==> src/rtl/exc_ctrl_if.sv <==
// Purpose: MEM-stage exception bundle: instruction status, exception flags,
//          CP0 register views in; CP0 commit data and pipeline flush/redirect out.
// Modports: master drives the MEM/CP0 side (pipeline), slave is the controller.
interface exc_ctrl_if;
    // MEM-stage instruction and exception flags
    logic        m_valid;
    logic        m_stall;
    logic [31:0] m_pc;
    logic        m_is_bd;
    logic [31:0] m_addr;
    logic        f_adel;
    logic        d_ri;
    logic        e_ov;
    logic        d_sys;
    logic        d_bp;
    logic        m_adel;
    logic        m_ades;
    logic        m_eret;
    // CP0 register views
    logic [31:0] cp0_status;
    logic [31:0] cp0_cause;
    logic [31:0] cp0_epc;
    // CP0 commit data
    logic        is_valid_exc;
    logic [31:0] epc_wdata;
    logic        cause_bd_wdata;
    logic [4:0]  cause_exccode_wdata;
    logic        badvaddr_wen;
    logic [31:0] badvaddr_wdata;
    logic        eret_commit;
    // pipeline control
    logic        flush;
    logic        redirect_valid;
    logic [31:0] redirect_pc;

    modport master (
        output m_valid, m_stall, m_pc, m_is_bd, m_addr,
               f_adel, d_ri, e_ov, d_sys, d_bp, m_adel, m_ades, m_eret,
               cp0_status, cp0_cause, cp0_epc,
        input  is_valid_exc, epc_wdata, cause_bd_wdata, cause_exccode_wdata,
               badvaddr_wen, badvaddr_wdata, eret_commit,
               flush, redirect_valid, redirect_pc
    );

    modport slave (
        input  m_valid, m_stall, m_pc, m_is_bd, m_addr,
               f_adel, d_ri, e_ov, d_sys, d_bp, m_adel, m_ades, m_eret,
               cp0_status, cp0_cause, cp0_epc,
        output is_valid_exc, epc_wdata, cause_bd_wdata, cause_exccode_wdata,
               badvaddr_wen, badvaddr_wdata, eret_commit,
               flush, redirect_valid, redirect_pc
    );
endinterface

==> src/rtl/exc_ctrl.sv <==
// Purpose: MEM-stage exception/interrupt controller; prioritises exceptions, drives CP0 commit, flush and redirect.
// Latency: commit request is combinational in the detect cycle; redirect one cycle after the commit cycle.
// Backpressure: m_stall holds the commit request (HOLD) until release; ERET waits in IDLE while stalled.
// Ports: clk, resetn (async active-low), bus (exc_ctrl_if.slave) carrying all MEM/CP0 signals.
module exc_ctrl #(
    parameter logic [31:0] EXC_VECTOR   = 32'hBFC0_0380,
    parameter int unsigned FLUSH_CYCLES = 1
) (
    input  logic       clk,
    input  logic       resetn,
    exc_ctrl_if.slave  bus
);

    typedef enum logic [1:0] {IDLE, HOLD, FLUSH} state_t;

    localparam logic [2:0] FLUSH_LAST = 3'(FLUSH_CYCLES - 1);

    state_t      state_q, state_d;
    logic [2:0]  cnt_q, cnt_d;
    logic        first_q, first_d;      // high on the FLUSH entry cycle only
    logic [31:0] target_q, target_d;
    logic        int_pend_q;

    // write data captured at detection, replayed while HOLD
    logic [31:0] epc_q, bv_q;
    logic        bd_q, bvw_q;
    logic [4:0]  code_q;
    logic        lat_en;

    // live exception decode
    logic        exc_hit;
    logic [4:0]  exc_code;
    logic        exc_bvw;
    logic [31:0] exc_bv;
    logic [31:0] epc_live;

    // output staging
    logic        o_ivx, o_bd, o_bvw, o_eret, o_flush, o_rv;
    logic [4:0]  o_code;
    logic [31:0] o_epc, o_bv, o_rpc;

    // only the interrupt fields of Status/Cause matter here
    logic unused_cp0_bits;
    assign unused_cp0_bits = ^{bus.cp0_status[31:16], bus.cp0_status[7:2],
                               bus.cp0_cause[31:16], bus.cp0_cause[7:0]};

    assign epc_live = bus.m_is_bd ? (bus.m_pc - 32'd4) : bus.m_pc;

    // fixed priority: Int, AdEL(fetch), RI, Ov, Sys, Bp, AdEL(data), AdES
    always_comb begin
        exc_hit  = 1'b1;
        exc_code = 5'd0;
        exc_bvw  = 1'b0;
        exc_bv   = 32'd0;
        if (int_pend_q) begin
            exc_code = 5'd0;
        end else if (bus.f_adel) begin
            exc_code = 5'd4;
            exc_bvw  = 1'b1;
            exc_bv   = bus.m_pc;
        end else if (bus.d_ri) begin
            exc_code = 5'd10;
        end else if (bus.e_ov) begin
            exc_code = 5'd12;
        end else if (bus.d_sys) begin
            exc_code = 5'd8;
        end else if (bus.d_bp) begin
            exc_code = 5'd9;
        end else if (bus.m_adel) begin
            exc_code = 5'd4;
            exc_bvw  = 1'b1;
            exc_bv   = bus.m_addr;
        end else if (bus.m_ades) begin
            exc_code = 5'd5;
            exc_bvw  = 1'b1;
            exc_bv   = bus.m_addr;
        end else begin
            exc_hit  = 1'b0;
        end
    end

    always_comb begin
        state_d  = state_q;
        cnt_d    = cnt_q;
        first_d  = 1'b0;
        target_d = target_q;
        lat_en   = 1'b0;
        o_ivx    = 1'b0;
        o_epc    = 32'd0;
        o_bd     = 1'b0;
        o_code   = 5'd0;
        o_bvw    = 1'b0;
        o_bv     = 32'd0;
        o_eret   = 1'b0;
        o_flush  = 1'b0;
        o_rv     = 1'b0;
        o_rpc    = 32'd0;

        case (state_q)
            IDLE: begin
                if (bus.m_valid && exc_hit) begin
                    o_ivx  = 1'b1;
                    o_epc  = epc_live;
                    o_bd   = bus.m_is_bd;
                    o_code = exc_code;
                    o_bvw  = exc_bvw;
                    o_bv   = exc_bv;
                    lat_en = 1'b1;
                    if (!bus.m_stall) begin
                        state_d  = FLUSH;
                        cnt_d    = FLUSH_LAST;
                        first_d  = 1'b1;
                        target_d = EXC_VECTOR;
                    end else begin
                        state_d  = HOLD;
                    end
                end else if (bus.m_valid && bus.m_eret && !bus.m_stall) begin
                    o_eret   = 1'b1;
                    state_d  = FLUSH;
                    cnt_d    = FLUSH_LAST;
                    first_d  = 1'b1;
                    target_d = bus.cp0_epc;
                end
            end
            HOLD: begin
                o_ivx  = 1'b1;
                o_epc  = epc_q;
                o_bd   = bd_q;
                o_code = code_q;
                o_bvw  = bvw_q;
                o_bv   = bv_q;
                if (!bus.m_stall) begin
                    state_d  = FLUSH;
                    cnt_d    = FLUSH_LAST;
                    first_d  = 1'b1;
                    target_d = EXC_VECTOR;
                end
            end
            FLUSH: begin
                o_flush = 1'b1;
                o_rv    = first_q;
                o_rpc   = first_q ? target_q : 32'd0;
                if (cnt_q == 3'd0) begin
                    state_d = IDLE;
                end else begin
                    cnt_d   = cnt_q - 3'd1;
                end
            end
            default: state_d = IDLE;
        endcase

        // IDLE decode is combinational on live inputs, so silence it in reset
        if (!resetn) begin
            o_ivx   = 1'b0;
            o_epc   = 32'd0;
            o_bd    = 1'b0;
            o_code  = 5'd0;
            o_bvw   = 1'b0;
            o_bv    = 32'd0;
            o_eret  = 1'b0;
            o_flush = 1'b0;
            o_rv    = 1'b0;
            o_rpc   = 32'd0;
        end
    end

    always_ff @(posedge clk or negedge resetn) begin
        if (!resetn) begin
            state_q    <= IDLE;
            cnt_q      <= 3'd0;
            first_q    <= 1'b0;
            target_q   <= 32'd0;
            int_pend_q <= 1'b0;
            epc_q      <= 32'd0;
            bd_q       <= 1'b0;
            code_q     <= 5'd0;
            bvw_q      <= 1'b0;
            bv_q       <= 32'd0;
        end else begin
            state_q    <= state_d;
            cnt_q      <= cnt_d;
            first_q    <= first_d;
            target_q   <= target_d;
            int_pend_q <= (|(bus.cp0_cause[15:8] & bus.cp0_status[15:8]))
                          & bus.cp0_status[0] & ~bus.cp0_status[1];
            if (lat_en) begin
                epc_q  <= epc_live;
                bd_q   <= bus.m_is_bd;
                code_q <= exc_code;
                bvw_q  <= exc_bvw;
                bv_q   <= exc_bv;
            end
        end
    end

    assign bus.is_valid_exc        = o_ivx;
    assign bus.epc_wdata           = o_epc;
    assign bus.cause_bd_wdata      = o_bd;
    assign bus.cause_exccode_wdata = o_code;
    assign bus.badvaddr_wen        = o_bvw;
    assign bus.badvaddr_wdata      = o_bv;
    assign bus.eret_commit         = o_eret;
    assign bus.flush               = o_flush;
    assign bus.redirect_valid      = o_rv;
    assign bus.redirect_pc         = o_rpc;

endmodule

==> src/flat_wrapper.sv <==
// flat-port wrapper written by rule: the top's interface ports become plain ports
module exc_ctrl_flat 
#(
    parameter logic [31:0] EXC_VECTOR   = 32'hBFC0_0380,
    parameter int unsigned FLUSH_CYCLES = 1
)
  (clk, resetn, bus_m_valid, bus_m_stall, bus_m_pc, bus_m_is_bd, bus_m_addr, bus_f_adel, bus_d_ri, bus_e_ov, bus_d_sys, bus_d_bp, bus_m_adel, bus_m_ades, bus_m_eret, bus_cp0_status, bus_cp0_cause, bus_cp0_epc, bus_is_valid_exc, bus_epc_wdata, bus_cause_bd_wdata, bus_cause_exccode_wdata, bus_badvaddr_wen, bus_badvaddr_wdata, bus_eret_commit, bus_flush, bus_redirect_valid, bus_redirect_pc);
  exc_ctrl_if bus_i ();
  input  logic clk;
  input  logic resetn;
  input wire logic [$bits(bus_i.m_valid)-1:0] bus_m_valid;
  input wire logic [$bits(bus_i.m_stall)-1:0] bus_m_stall;
  input wire logic [$bits(bus_i.m_pc)-1:0] bus_m_pc;
  input wire logic [$bits(bus_i.m_is_bd)-1:0] bus_m_is_bd;
  input wire logic [$bits(bus_i.m_addr)-1:0] bus_m_addr;
  input wire logic [$bits(bus_i.f_adel)-1:0] bus_f_adel;
  input wire logic [$bits(bus_i.d_ri)-1:0] bus_d_ri;
  input wire logic [$bits(bus_i.e_ov)-1:0] bus_e_ov;
  input wire logic [$bits(bus_i.d_sys)-1:0] bus_d_sys;
  input wire logic [$bits(bus_i.d_bp)-1:0] bus_d_bp;
  input wire logic [$bits(bus_i.m_adel)-1:0] bus_m_adel;
  input wire logic [$bits(bus_i.m_ades)-1:0] bus_m_ades;
  input wire logic [$bits(bus_i.m_eret)-1:0] bus_m_eret;
  input wire logic [$bits(bus_i.cp0_status)-1:0] bus_cp0_status;
  input wire logic [$bits(bus_i.cp0_cause)-1:0] bus_cp0_cause;
  input wire logic [$bits(bus_i.cp0_epc)-1:0] bus_cp0_epc;
  output wire logic [$bits(bus_i.is_valid_exc)-1:0] bus_is_valid_exc;
  output wire logic [$bits(bus_i.epc_wdata)-1:0] bus_epc_wdata;
  output wire logic [$bits(bus_i.cause_bd_wdata)-1:0] bus_cause_bd_wdata;
  output wire logic [$bits(bus_i.cause_exccode_wdata)-1:0] bus_cause_exccode_wdata;
  output wire logic [$bits(bus_i.badvaddr_wen)-1:0] bus_badvaddr_wen;
  output wire logic [$bits(bus_i.badvaddr_wdata)-1:0] bus_badvaddr_wdata;
  output wire logic [$bits(bus_i.eret_commit)-1:0] bus_eret_commit;
  output wire logic [$bits(bus_i.flush)-1:0] bus_flush;
  output wire logic [$bits(bus_i.redirect_valid)-1:0] bus_redirect_valid;
  output wire logic [$bits(bus_i.redirect_pc)-1:0] bus_redirect_pc;
  assign bus_i.m_valid = bus_m_valid;
  assign bus_i.m_stall = bus_m_stall;
  assign bus_i.m_pc = bus_m_pc;
  assign bus_i.m_is_bd = bus_m_is_bd;
  assign bus_i.m_addr = bus_m_addr;
  assign bus_i.f_adel = bus_f_adel;
  assign bus_i.d_ri = bus_d_ri;
  assign bus_i.e_ov = bus_e_ov;
  assign bus_i.d_sys = bus_d_sys;
  assign bus_i.d_bp = bus_d_bp;
  assign bus_i.m_adel = bus_m_adel;
  assign bus_i.m_ades = bus_m_ades;
  assign bus_i.m_eret = bus_m_eret;
  assign bus_i.cp0_status = bus_cp0_status;
  assign bus_i.cp0_cause = bus_cp0_cause;
  assign bus_i.cp0_epc = bus_cp0_epc;
  assign bus_is_valid_exc = bus_i.is_valid_exc;
  assign bus_epc_wdata = bus_i.epc_wdata;
  assign bus_cause_bd_wdata = bus_i.cause_bd_wdata;
  assign bus_cause_exccode_wdata = bus_i.cause_exccode_wdata;
  assign bus_badvaddr_wen = bus_i.badvaddr_wen;
  assign bus_badvaddr_wdata = bus_i.badvaddr_wdata;
  assign bus_eret_commit = bus_i.eret_commit;
  assign bus_flush = bus_i.flush;
  assign bus_redirect_valid = bus_i.redirect_valid;
  assign bus_redirect_pc = bus_i.redirect_pc;
  exc_ctrl #(.EXC_VECTOR(EXC_VECTOR), .FLUSH_CYCLES(FLUSH_CYCLES)) u_core (.clk(clk), .resetn(resetn), .bus(bus_i));
endmodule
==> config.mk <==
export PLATFORM = ihp-sg13g2
export DESIGN_NAME = exc_ctrl_flat
export DESIGN_NICKNAME = d
export VERILOG_FILES = /design/src/rtl/exc_ctrl_if.sv /design/src/rtl/exc_ctrl.sv /design/src/flat_wrapper.sv
export SDC_FILE = /design/constraint.sdc
export NUM_CORES = 1
export LEC_CHECK = 0
export ABC_AREA = 1
export BUFFER_PORTS_ARGS = -buffer_cell sg13g2_buf_2
export CORE_MARGIN = 22
export CORE_UTILIZATION = 25
export DETAILED_ROUTE_END_ITERATION = 10
export MAX_ROUTING_LAYER = Metal4
export SYNTH_ARGS = -nofsm -noshare
export SYNTH_HDL_FRONTEND = slang
export SYNTH_SLANG_ARGS = --single-unit
==> constraint.sdc <==
create_clock -name clk -period 3.05 [get_ports clk]
set_clock_uncertainty 0.1 [all_clocks]
set_input_delay 0.1525 -clock clk [delete_from_list [all_inputs] [get_ports clk]]
set_output_delay 0.1525 -clock clk [all_outputs]
set_load 0.005 [all_outputs]
======== Yosys cells after proc, flatten, opt, wreduce, memory -nomap -nowiden ========
Cells that the tools add are included.
operators by class
  reductions and logical operators ........ 12
  bitwise operators ....................... 4
  equal/unequal tests ..................... 6
  add/subtract/negate cells ............... 2
  multiplexer cells ....................... 79
operators with widths
  operator                 count
  $mux W32                 19
  $pmux W32 S2             3
  $mux W5                  9
  $sub A32 B3 Y32 const B  1
  $mux W1                  31
  $mux W3                  5
  $mux W2                  5
  $pmux W5 S2              1
  $pmux W3 S3              1
  $and A8 B8 Y8            1
  $pmux W1 S2              4
  $reduce_or A8 Y1         1
  $pmux W2 S3              1
  $reduce_and A3 Y1        2
  $ne A2 B2 Y1 const B     2
  $logic_and A1 B1 Y1      3
  $logic_not A3 Y1         1
  $ne A3 B1 Y1 const B     1
  $reduce_bool A3 Y1       1
  $sub A3 B1 Y3 const B    1
  $and A1 B1 Y1            2
  $eq A2 B1 Y1 const B     1
  $eq A2 B2 Y1 const B     1
  $logic_not A2 Y1         1
  5 further kinds          5
word-level totals
  register bits ........................... 110
  word-level logic and storage cells ...... 113

======== Longest topological paths before layout ========
Gate-level depths: netlist (run 1).
  depth after elaboration ................. 12
  mapped depth ............................ 12
  gate-level depth less buffers ........... 11

======== Worst setup path after synthesis (run 1) ========
Ideal clock, no wire load.
  kind .................................... input-to-output
  start point ............................. in bus_m_pc[4]
  end point ............................... out bus_epc_wdata[20]
  arrival ................................. 1,106 ps
  data required time ...................... 2,797 ps
  slack ................................... 1,692 ps
  buffers on the path ..................... 1
  cell stages on the path ................. 9
  cells stage by stage .................... nor2_1 -> nand3_1 -> buf_4 -> nor3_2 -> nand3_1 -> nor2_2 -> nand3_1 -> a21o_1 -> a21oi_2
between the ends
  word-level cells in the longest chain between the ends .. 5
ends and longest elaborated chain
  element             line                text
  start: declaration  flat_wrapper.sv:13  input wire logic [$bits(bus_i.m_pc)-1:0] bus_m_pc;
  $sub A32 B3 Y32     exc_ctrl.sv:47      assign epc_live = bus.m_is_bd ? (bus.m_pc - 32'd4) : bus.m_pc;
  $mux W32            exc_ctrl.sv:47
  $mux W32            exc_ctrl.sv:101     if (bus.m_valid && exc_hit) begin
  $pmux W32 S2        exc_ctrl.sv:99      case (state_q)
  $mux W32            exc_ctrl.sv:153     if (!resetn) begin
  end: declaration    flat_wrapper.sv:28  output wire logic [$bits(bus_i.epc_wdata)-1:0] bus_epc_wdata;
No other way between the ends.

======== Final worst setup path (run 1) ========
  start point ............................. in bus_e_ov
  end point ............................... out bus_epc_wdata[8]
between the ends
  word-level cells in the longest chain between the ends .. 8
ends and longest elaborated chain
  element              line                text
  start: declaration   flat_wrapper.sv:18  input wire logic [$bits(bus_i.e_ov)-1:0] bus_e_ov;
  $mux W1              exc_ctrl.sv:63      end else if (bus.e_ov) begin
  $mux W1              exc_ctrl.sv:61      end else if (bus.d_ri) begin
  $mux W1              exc_ctrl.sv:57      end else if (bus.f_adel) begin
  $mux W1              exc_ctrl.sv:55      if (int_pend_q) begin
  $logic_and A1 B1 Y1  exc_ctrl.sv:101
  $mux W32             exc_ctrl.sv:101
  $pmux W32 S2         exc_ctrl.sv:99
  $mux W32             exc_ctrl.sv:153
No other way between the ends.

==> qor.csv, run 1 <==
metric;value;unit
Arr. time, crit path;2300;ps
vias in the first global route;6962;
switch share;0.2395;
syn nets;1062;
Ys Warns;1;
share of cells above drive strength 1;0.2222;
Final setup viols;0;
largest family of logic cells by synthesized area;simple AND/OR/NAND/NOR gates;
syn avg cell area;12.93;um2
routed len/inst;29.65;um
internal reg-to-reg setup slack;1030;ps
Core ar.;45320;um2
normalized max-slew margin;0.8239;
Leak Pwr;1.958;uW
CP Class;primary input to primary output;
dpl cells;1152;
Peak supply drop;7.336;mV
Die ar.;66770;um2
DIE HEIGHT;258.4;um
Pwr Total;5286;uW
Critical Path End Type;primary output;
Crit Path Max Fanout;8;
area share of the largest cell type after synthesis;0.4647;
largest net degree at the start of global routing;17;
most common cell after layout, fill and taps aside;buf_2;
root buf cell;buf_8;
mux cell area share after synthesis;0;
total CTS buffers;17;
WL Metal2;19030;um
TritonCTS Sinks;109;
sequential area share after synthesis;0.4647;
htree depth;4;
synthesized flop and latch total;109;
RSZ-0062 raised after global routing;no;
chip width;258.4;um
Final Hold Viols;0;
Layout area overhead;32.64;%
Logic pwr share;0.216;
Unique masters post-synth;26;
num rows;56;
failing checks;fanout limit;
vias;6855;
xor and xnor area share after synthesis;0.002527;
post-DP HPWL;29550;um
Slew Viols, Final;0;
area leader, netlist;dfrbpq_1;
Seq pwr share;0.551;
worst min-delay path class;primary input to flop;
final worst-path cycle share;0.8379;
worst slew pin tran;441.6;ps
number of standard cells in the final layout excluding fillers;1215;
max-fanout violation count;1;
min Tclk post-route;2556;ps
PD cells;346.9;nW/um2
TritonRoute pass-1 iters;4;
max-cap viol count;0;
Port Buffers;232;
Synth area leaders;dfrbpq_1 (46%), nand2_1 (12%), o21ai_1 (11%);
setup TNS;0;ps
I/O Pins;280;
fillers;3035;
Congestion Overflow GR;0;
Detail Route Metal4 WL;1424;um
Area after DPL;13770;um2
Total Wirelength;36020;um
Compound-Gate Fraction of Synth Area;0.1975;
simple-gate share of the synthesized area;0.2195;
Worst EP required;2800;ps
CP Launch Type;primary input;
Finished Core Util;0.3363;
Starting Density;0.2536;
initial antenna violation count;0;
Max Buffers Root-to-Sink;2;
status;finished with violations;
first-pass GRT wire length;51430;um
Well-Tap Cells;0;
GP Congestion;0.6772;
sw power;1266;uW
All-Layer GR Usage;0.09694;
clock latency on the worst-skew pair;310;ps
internal power;4018;uW
Clk network pwr share;0.233;
Reg clk slew, reported paths;30;ps
CTS tree;done;
Highest Clock Rate;391.3;MHz
post-DR vias/cell;5.642;
Detail Route Antenna Nets;0;
post-route DRC violation count;0;
ant diodes;0;
routed wl Metal3;15560;um
Cells after Synth;889;
Final Cell Area;15240;um2
synthesized area;11490;um2
commonest non-fill, non-tap cells in the layout;buf_2 (232), nand2_1 (184), inv_1 (164);
DR iter-0 viols;431;
Nets;1387;
[what timing repair did]
| action | CTS | global route |
|---|---|---|
| hold buffers | 43 | 0 |
| setup endpoints to repair | 0 | 0 |
| hold endpoints to repair | 43 | 0 |
| resized for setup | 0 | 0 |
| setup buffers | 0 | 0 |
[metrics by stage]
step	setup WS, ps	hold slack [ps]
finish	494.3	27.29
detailed placement	805.3	167.7
floorplan	1692	138.0
global route	284.9	8.818
global placement	823.7	166.6
CTS	452.8	5.358
[metal layers]
layer,up-vias,GRT usage,share of wire
Metal1,3523,-,-
Metal3,190,0.1091,0.43
Metal4,0,0,0.040
Metal5,-,-,0
Metal2,3142,0.1783,0.53
[cells by family (layout without fill, tap and decap cells)]
logic type | after synthesis | after routing
and+or+nand+nor | 318 | 318
xor gates and xnor gates | 2 | 2
other | 1 | 1
AOI/OAI and AO/OA | 243 | 243
buffers and inverters | 216 | 542
DFF | 109 | 109
[worst max-delay path, stage by stage]
cell           delay [ps]
dlygate4sd3_1         370
buf_2                  90
nor3_1                160
nand4_1               160
and2_1                140
nand2_1                60
buf_1                 210
inv_1                 190
buf_1                 180
buf_1                 160
buf_1                 160
o21ai_1                80
a21oi_1                80
buf_2                  90
[Yosys cell counts (all sizes together)]
master and count:
buf 50, nor2 52, a221oi 2, nor2b 29
nand3 17, a21oi 83, nand2 189, inv 166
nand2b 12, tielo 1, dfrbpq 109, nor3 9
nor4 3, a22oi 12, o21ai 140, and2 3
xnor2 2, a21o 6, nand4 4
[power groups by stage]
| stage | combinational, uW | clock, uW | sequential [uW] |
|---|---|---|---|
| global route | 1290 | 1300 | 2960 |
| floorplan | 698 | 0 | 2890 |
| global placement | 1080 | 0 | 2920 |
| detailed placement | 1110 | 0 | 2930 |
| CTS | 1150 | 1250 | 2910 |
| finish | 1140 | 1230 | 2920 |
[path summary, 6_finish.rpt]
check,end,start,cells past startpoint
setup / recovery,bus_epc_wdata[8],bus_e_ov,14
hold / removal,u_core.bv_q[25]$_DFFE_PN0P_,bus_m_addr[25],5
setup reg to reg,u_core.code_q[0]$_DFFE_PN0P_,u_core.int_pend_q$_DFF_PN0_,10
hold reg to reg,u_core.cnt_q[2]$_DFFE_PN0P_,u_core.cnt_q[2]$_DFFE_PN0P_,2
max in group asynchronous,u_core.target_q[3]$_DFFE_PN0P_,resetn,6
min in group asynchronous,u_core.target_q[22]$_DFFE_PN0P_,resetn,2
[sequential cells by signal (all words and copies together) (netlist names)]
name               count
u_core.bvw_q           1
u_core.first_q         1
u_core.cnt_q           3
u_core.bv_q           32
u_core.code_q          4
u_core.target_q       32
u_core.epc_q          32
u_core.bd_q            1
u_core.state_q         2
u_core.int_pend_q      1
[area by class of cell]
class                      instances  area (um2)  area share
clock buffer                      17       749.3     0.04917
timing repair buffer             356        3395      0.2227
multi-input combinational        563        4821      0.3163
tie                                1       7.258   0.0004762
sequential                       109        5340      0.3504
clock inverter                     3       16.33    0.001071
inverter                         166       912.6     0.05988
(Power assumes the default switching activity.)
==> inputs of run 2 (changes only) <==
- clock period: 3.05 -> 2.35 ns (I/O delays scaled with it)
==> run 2 against run 1 <==
  * The flow finishes with violations (hold timing, fanout limit)
  * Sequential power up 30%
  * Global-route usage rose by 0.30 points
  * Hold slack worse by 35 ps
  * Critical path depth fell by 2
  * Routed wire length grew 2.5%
  * First-iteration DRC count is 9.0% lower
  * Die area unchanged
  * Register-to-register slack got worse by 430 ps
  * Critical path type unchanged
  * Critical endpoint is now bus_badvaddr_wdata[9]
==> qor.csv, run 2 (synthesis gave the netlist of run 1 again) <==
metric;value;unit;change
routed wl Metal3;15730;um;+1.1%
Detail Route Antenna Nets;0;;unchanged
Final Cell Area;15680;um2;+2.9%
Nets;1415;;+2.0%
Total Wirelength;36930;um;+2.5%
WL Metal2;19510;um;+2.5%
largest net degree at the start of global routing;17;;unchanged
Critical Path End Type;primary output;;
Seq pwr share;0.548;;-0.003
worst slew pin tran;385.4;ps;-56.25 ps
commonest non-fill, non-tap cells in the layout;buf_2 (235), nand2_1 (183), inv_1 (163);;
root buf cell;buf_8;;
Worst EP required;2130;ps;-670 ps
Peak supply drop;11.39;mV;+55%
setup TNS;0;ps;unchanged
total CTS buffers;17;;unchanged
status;finished with violations;;
Logic pwr share;0.221;;+0.005
Layout area overhead;36.46;%;
worst min-delay path class;primary input to flop;;
Reg clk slew, reported paths;30;ps;about the same
post-CTS setup buffer count;0;;unchanged
Final setup viols;0;;unchanged
Crit Path Max Fanout;7;;-1
switch share;0.2409;;+0.001388
internal power;5246;uW;+31%
vias in the first global route;7235;;+3.9%
num rows;56;;unchanged
Final Hold Viols;1;;+1
share of cells above drive strength 1;0.2220;;about the same
DR iter-0 viols;392;;-9.0%
Congestion Overflow GR;0;;unchanged
max-cap viol count;0;;unchanged
clock latency on the worst-skew pair;300;ps;about the same
min Tclk post-route;2121;ps;
post-route DRC violation count;0;;unchanged
Leak Pwr;1.940;uW;-0.89%
CTS tree;done;;
htree depth;4;;unchanged
fillers;3011;;-0.79%
initial antenna violation count;0;;unchanged
Arr. time, crit path;1900;ps;-400 ps
RSZ-0062 raised after global routing;no;;
Detail Route Metal4 WL;1682;um;+18%
max-fanout violation count;1;;unchanged
TritonRoute pass-1 iters;4;;unchanged
Hold WS;-7.652;ps;-34.94 ps
Starting Density;0.2536;;unchanged
Well-Tap Cells;0;;unchanged
sw power;1665;uW;+32%
Max Buffers Root-to-Sink;2;;unchanged
PD cells;440.9;nW/um2;+27%
GP Congestion;0.6765;;-0.10%
internal reg-to-reg setup slack;600;ps;-430 ps
CP Class;primary input to primary output;;
CP Launch Type;primary input;;
chip width;258.4;um;unchanged
Clk network pwr share;0.231;;-0.002
Slew Viols, Final;0;;unchanged
final worst-path cycle share;0.9027;;
largest registers;u_core.bv_q x32, u_core.epc_q x32, u_core.target_q x32;;
I/O Pins;280;;unchanged
Area after DPL;13810;um2;+0.25%
routed len/inst;29.71;um;+0.22%
ant diodes;0;;unchanged
Port Buffers;232;;unchanged
TritonCTS Sinks;109;;unchanged
normalized max-slew margin;0.8463;;+0.02243
first-pass GRT wire length;53500;um;+4.0%
Highest Clock Rate;471.4;MHz;
vias;7030;;+2.6%
Die ar.;66770;um2;unchanged
All-Layer GR Usage;0.09996;;+0.003018
Core ar.;45320;um2;unchanged
most common cell after layout, fill and taps aside;buf_2;;
failing checks;hold timing, fanout limit;;
post-DR vias/cell;5.656;;+0.24%
DIE HEIGHT;258.4;um;unchanged
post-DP HPWL;29990;um;+1.5%
==> run 2: path summary, 6_finish.rpt <==
| kind | cells past startpoint | to | from |
|---|---|---|---|
| worst max-delay path | 12 | bus_badvaddr_wdata[9] | bus_d_sys |
| worst max register to register | 9 | u_core.code_q[0]$_DFFE_PN0P_ | u_core.int_pend_q$_DFF_PN0_ |
| max in group asynchronous | 6 | u_core.epc_q[25]$_DFFE_PN0P_ | resetn |
| min in group asynchronous | 2 | u_core.target_q[25]$_DFFE_PN0P_ | resetn |
| worst min register to register | 2 | u_core.cnt_q[2]$_DFFE_PN0P_ | u_core.cnt_q[2]$_DFFE_PN0P_ |
| worst min-delay path | 3 | u_core.int_pend_q$_DFF_PN0_ | bus_cp0_cause[11] |
==> run 2: critical path, cell delays in order <==
cell	delay, ps
dlygate4sd3_1	380
buf_2	90
nor3_1	190
nand2_1	110
o21ai_1	100
nand2_1	80
nor2_2	160
buf_2	170
buf_1	160
nand2_1	120
a21oi_1	110
buf_2	110
==> run 2: per-stage QoR <==
step	utilization	hold WS (ps)	total power [uW]	std cells	setup WS, ps
2_1_floorplan	-	103.0	4655	889	1062
3_3_place_gp	0.3047	167.3	5209	1156	440.8
3_5_place_dp	0.3047	170.5	5258	1156	395.5
4_1_cts	0.3457	0.3266	6943	1243	85.78
5_1_grt	0.3460	11.24	7254	1243	41.95
6_report	0.3460	-7.652	6913	1243	228.7
==> run 2: power by group through the flow <==
stage | sequential [uW] | combinational [uW] | clock (uW)
final | 3790 | 1530 | 1600
after floorplan | 3750 | 906 | 0
after global routing | 3840 | 1720 | 1690
after CTS | 3790 | 1540 | 1620
after global placement | 3790 | 1420 | 0
after detailed placement | 3810 | 1450 | 0
==> run 2: layout make-up <==
cell class	count	area [um2]	area share
Clock buffer	17	749.3	0.04779
Clock inverter	3	16.33	0.001041
Sequential cell	109	5340	0.3405
Timing Repair Buffer	384	3821	0.2437
Multi-Input combinational cell	563	4828	0.3079
Inverter	166	918.1	0.05855
Tie cell	1	7.258	0.0004629
==> run 2: layer usage <==
metal	global-route usage	vias to the layer above	part of all wire
Metal1	-	3585	-
Metal5	-	-	0
Metal2	0.1847	3214	0.53
Metal3	0.1101	231	0.43
Metal4	0.002309	0	0.046
==> run 2: timing repair <==
item,CTS,global route
hold buffers,67,0
hold endpoints to repair,67,0
endpoints found under the setup margin,0,22
resized for setup,0,4
==> inputs of run 3 (changes only) <==
- ABC_AREA: 1 -> 0
- PLACE_DENSITY: default -> 0.47
==> run 3 against run 2 <==
  * The flow finishes with violations (fanout limit)
  * Synthesized area grew 1.5%
  * Die area increased by 1.3%
  * Worst setup slack better by 58 ps
  * Flip-flop and latch count did not move
  * Routed wire length fell by 3.7%
  * Hold slack better by 26 ps
  * Final cell count decreased by 5.4%
  * Sequential share of layout area shrank 0.88 points
  * Clock power hardly changed
  * Highest routed layer unchanged
==> qor.csv, run 3 <==
metric;value;unit;change
status;finished with violations;;
failing checks;fanout limit;;
Cells after Synth;799;;-10%
Final Hold Viols;0;;-1
Peak supply drop;9.275;mV;-19%
post-DP HPWL;28790;um;-4.0%
ant diodes;0;;unchanged
GP Congestion;0.7138;;+5.5%
vias in the first global route;7093;;-2.0%
CTS tree;done;;
Total Wirelength;35560;um;-3.7%
Finished Core Util;0.3528;;+0.006796
area share of the largest cell type after synthesis;0.4577;;-0.006995
Synth top cells by count;o21ai_1 (151), nand2_1 (146), dfrbpq_1 (109);;
root buf cell;buf_8;;
Final Cell Area;16100;um2;+2.6%
max-cap viol count;0;;unchanged
largest registers;u_core.bv_q x32, u_core.epc_q x32, u_core.target_q x32;;
Leak Pwr;1.942;uW;about the same
routed len/inst;30.24;um;+1.8%
TritonRoute pass-1 iters;5;;+1
PD cells;317.7;nW/um2;-28%
Crit Path Max Fanout;7;;unchanged
Hold WS;18.67;ps;+26.32 ps
Compound-Gate Fraction of Synth Area;0.1808;;-0.01670
syn nets;972;;-8.5%
first-pass GRT wire length;52390;um;-2.1%
routed wl Metal3;15940;um;+1.3%
commonest non-fill, non-tap cells in the layout;buf_2 (235), o21ai_1 (151), nand2_1 (146);;
area leader, netlist;dfrbpq_1;;
Reg area;5340;um2;unchanged
Unique masters post-synth;37;;+42%
Synth area leaders;dfrbpq_1 (46%), o21ai_1 (12%), nand2_1 (9.1%);;
worst min-delay path class;primary input to flop;;
Worst EP required;2130;ps;about the same
vias;6571;;-6.5%
number of standard cells in the final layout excluding fillers;1176;;-5.4%
mux cell area share after synthesis;0.007777;;+0.007777
most common cell after layout, fill and taps aside;buf_2;;
synthesized area;11670;um2;+1.5%
Max Buffers Root-to-Sink;2;;unchanged
largest family of logic cells by synthesized area;simple AND/OR/NAND/NOR gates;;
Ys Warns;1;;unchanged
TritonCTS Sinks;109;;unchanged
Starting Density;0.2557;;+0.002164
multi-input logic area;5342;um2;+11%
Critical R2R Launch;u_core.int_pend_q$_DFF_PN0_;;
Final setup viols;0;;unchanged
syn avg cell area;14.60;um2;+13%
Layout area overhead;37.96;%;
Synth Flop Type;dfrbpq_1;;
Congestion Overflow GR;0;;unchanged
Reg clk slew, reported paths;30;ps;about the same
chip width;260.0;um;+0.63%
Port Buffers;232;;unchanged
Area after DPL;13830;um2;+0.14%
min Tclk post-route;2063;ps;-58.39 ps
initial antenna violation count;0;;unchanged
Detail Route Metal4 WL;533;um;-68%
simple-gate share of the synthesized area;0.2394;;+0.01987
clock latency on the worst-skew pair;300;ps;about the same
I/O Pins;280;;unchanged
num rows;56;;unchanged
post-DR vias/cell;5.588;;-1.2%
total CTS buffers;17;;unchanged
dpl cells;1064;;-8.0%
All-Layer GR Usage;0.09514;;-0.004812
worst slew pin tran;331.9;ps;-53.43 ps
Well-Tap Cells;0;;unchanged
final worst-path cycle share;0.8778;;-0.02485
post-CTS setup buffer count;0;;unchanged
Critical Path End Type;primary output;;
RSZ-0062 raised after global routing;no;;
CP Launch Type;primary input;;
DR iter-0 viols;277;;-29%
Detail Route Antenna Nets;0;;unchanged
fillers;3012;;+0.033%
post-route DRC violation count;0;;unchanged
Slew Viols, Final;0;;unchanged
htree depth;4;;unchanged
share of cells above drive strength 1;0.2330;;+0.01095
Crit. Startpoint;bus_m_pc[4];;
Nets;1348;;-4.7%
DIE HEIGHT;260.0;um;+0.63%
max-fanout violation count;1;;unchanged
largest net degree at the start of global routing;17;;unchanged
normalized max-slew margin;0.8676;;+0.02131
xor and xnor area share after synthesis;0.02986;;+0.02734
HP Start;bus_m_pc[21];;
WL Metal2;19080;um;-2.2%
cell with the most instances after synthesis;o21ai_1;;
CP Class;primary input to primary output;;
setup TNS;0;ps;unchanged
Highest Clock Rate;484.8;MHz;+2.8%
Arr. time, crit path;1850;ps;-50 ps
synthesized flop and latch total;109;;unchanged
sequential area share after synthesis;0.4577;;-0.006995
Die ar.;67610;um2;+1.3%
Core ar.;45620;um2;+0.67%
[run 3: cell count changes in the layout (fill, tap and decap cells not counted), sizes merged, moves of 18 or more]
| cell | before | now |
|---|---|---|
| dlygate4sd3 | 67 | 92 |
| nor4 | 3 | 22 |
| xnor2 | 2 | 20 |
| nor2b | 29 | 8 |
| nand2 | 189 | 147 |
| inv | 169 | 63 |
| nor2 | 52 | 25 |
| and2 | 3 | 69 |
| a21oi | 83 | 45 |
[run 3: worst paths after layout]
| kind | end | slack [ps] | depth (start not counted) |
|---|---|---|---|
| worst max-delay path | bus_epc_wdata[31] | 290 | 9 |
| worst min-delay path | u_core.epc_q[21]$_DFFE_PN0P_ | 20 | 3 |
| worst max register to register | u_core.epc_q[14]$_DFFE_PN0P_ | 710 | 8 |
| worst min register to register | u_core.epc_q[22]$_DFFE_PN0P_ | 180 | 2 |
| max in group asynchronous | u_core.bv_q[11]$_DFFE_PN0P_ | 780 | 6 |
| min in group asynchronous | u_core.epc_q[5]$_DFFE_PN0P_ | 340 | 2 |
[run 3: cell type report]
class                           instances  share of cell area
Inverter                               60             0.02108
Timing Repair Buffer                  418              0.2673
Clock inverter                          3            0.001015
Sequential cell                       109              0.3318
Tie cell                                1           0.0004509
Multi-Input combinational cell        568              0.3319
Clock buffer                           17             0.04656
[run 3: cell families after synthesis]
group                     count (synthesis)
AOI/OAI and AO/OA                       225
xor gates and xnor gates                 24
buffers and inverters                   121
DFF                                     109
muxes                                     5
other                                     1
and+or+nand+nor                         314
[run 3: power breakdown]
group          switching, uW  internal [uW]
clock                    573           1020
combinational            353            324
sequential              68.9           2770
[run 3: timing repair]
item	CTS	global route
endpoints found under the hold margin	88	0
hold buffers	92	0
resized for setup	0	0
[run 3: per-stage QoR]
| step | total power (uW) | setup WS [ps] |
|---|---|---|
| after detailed placement | 3450 | 481.5 |
| after global placement | 3443 | 505.6 |
| after floorplan | 3160 | 1144 |
| after global routing | 5318 | 58.80 |
| after CTS | 5173 | 185.3 |
| final | 5114 | 287.1 |
[run 3: per-layer routing]
layer | GRT usage | part of all wire | vias up
Metal1 | - | - | 3489
Metal2 | 0.1689 | 0.54 | 3028
Metal3 | 0.1117 | 0.45 | 54
Metal4 | 0.0002551 | 0.015 | 0
Metal5 | - | 0 | -
[run 3: worst max-delay path, stage by stage]
cell and delay (ps):
dlygate4sd3_1 360, buf_2 90, or3_1 170, or3_1 260
buf_1 170, nor4_2 180, xnor2_1 110, o21ai_1 230
buf_2 150
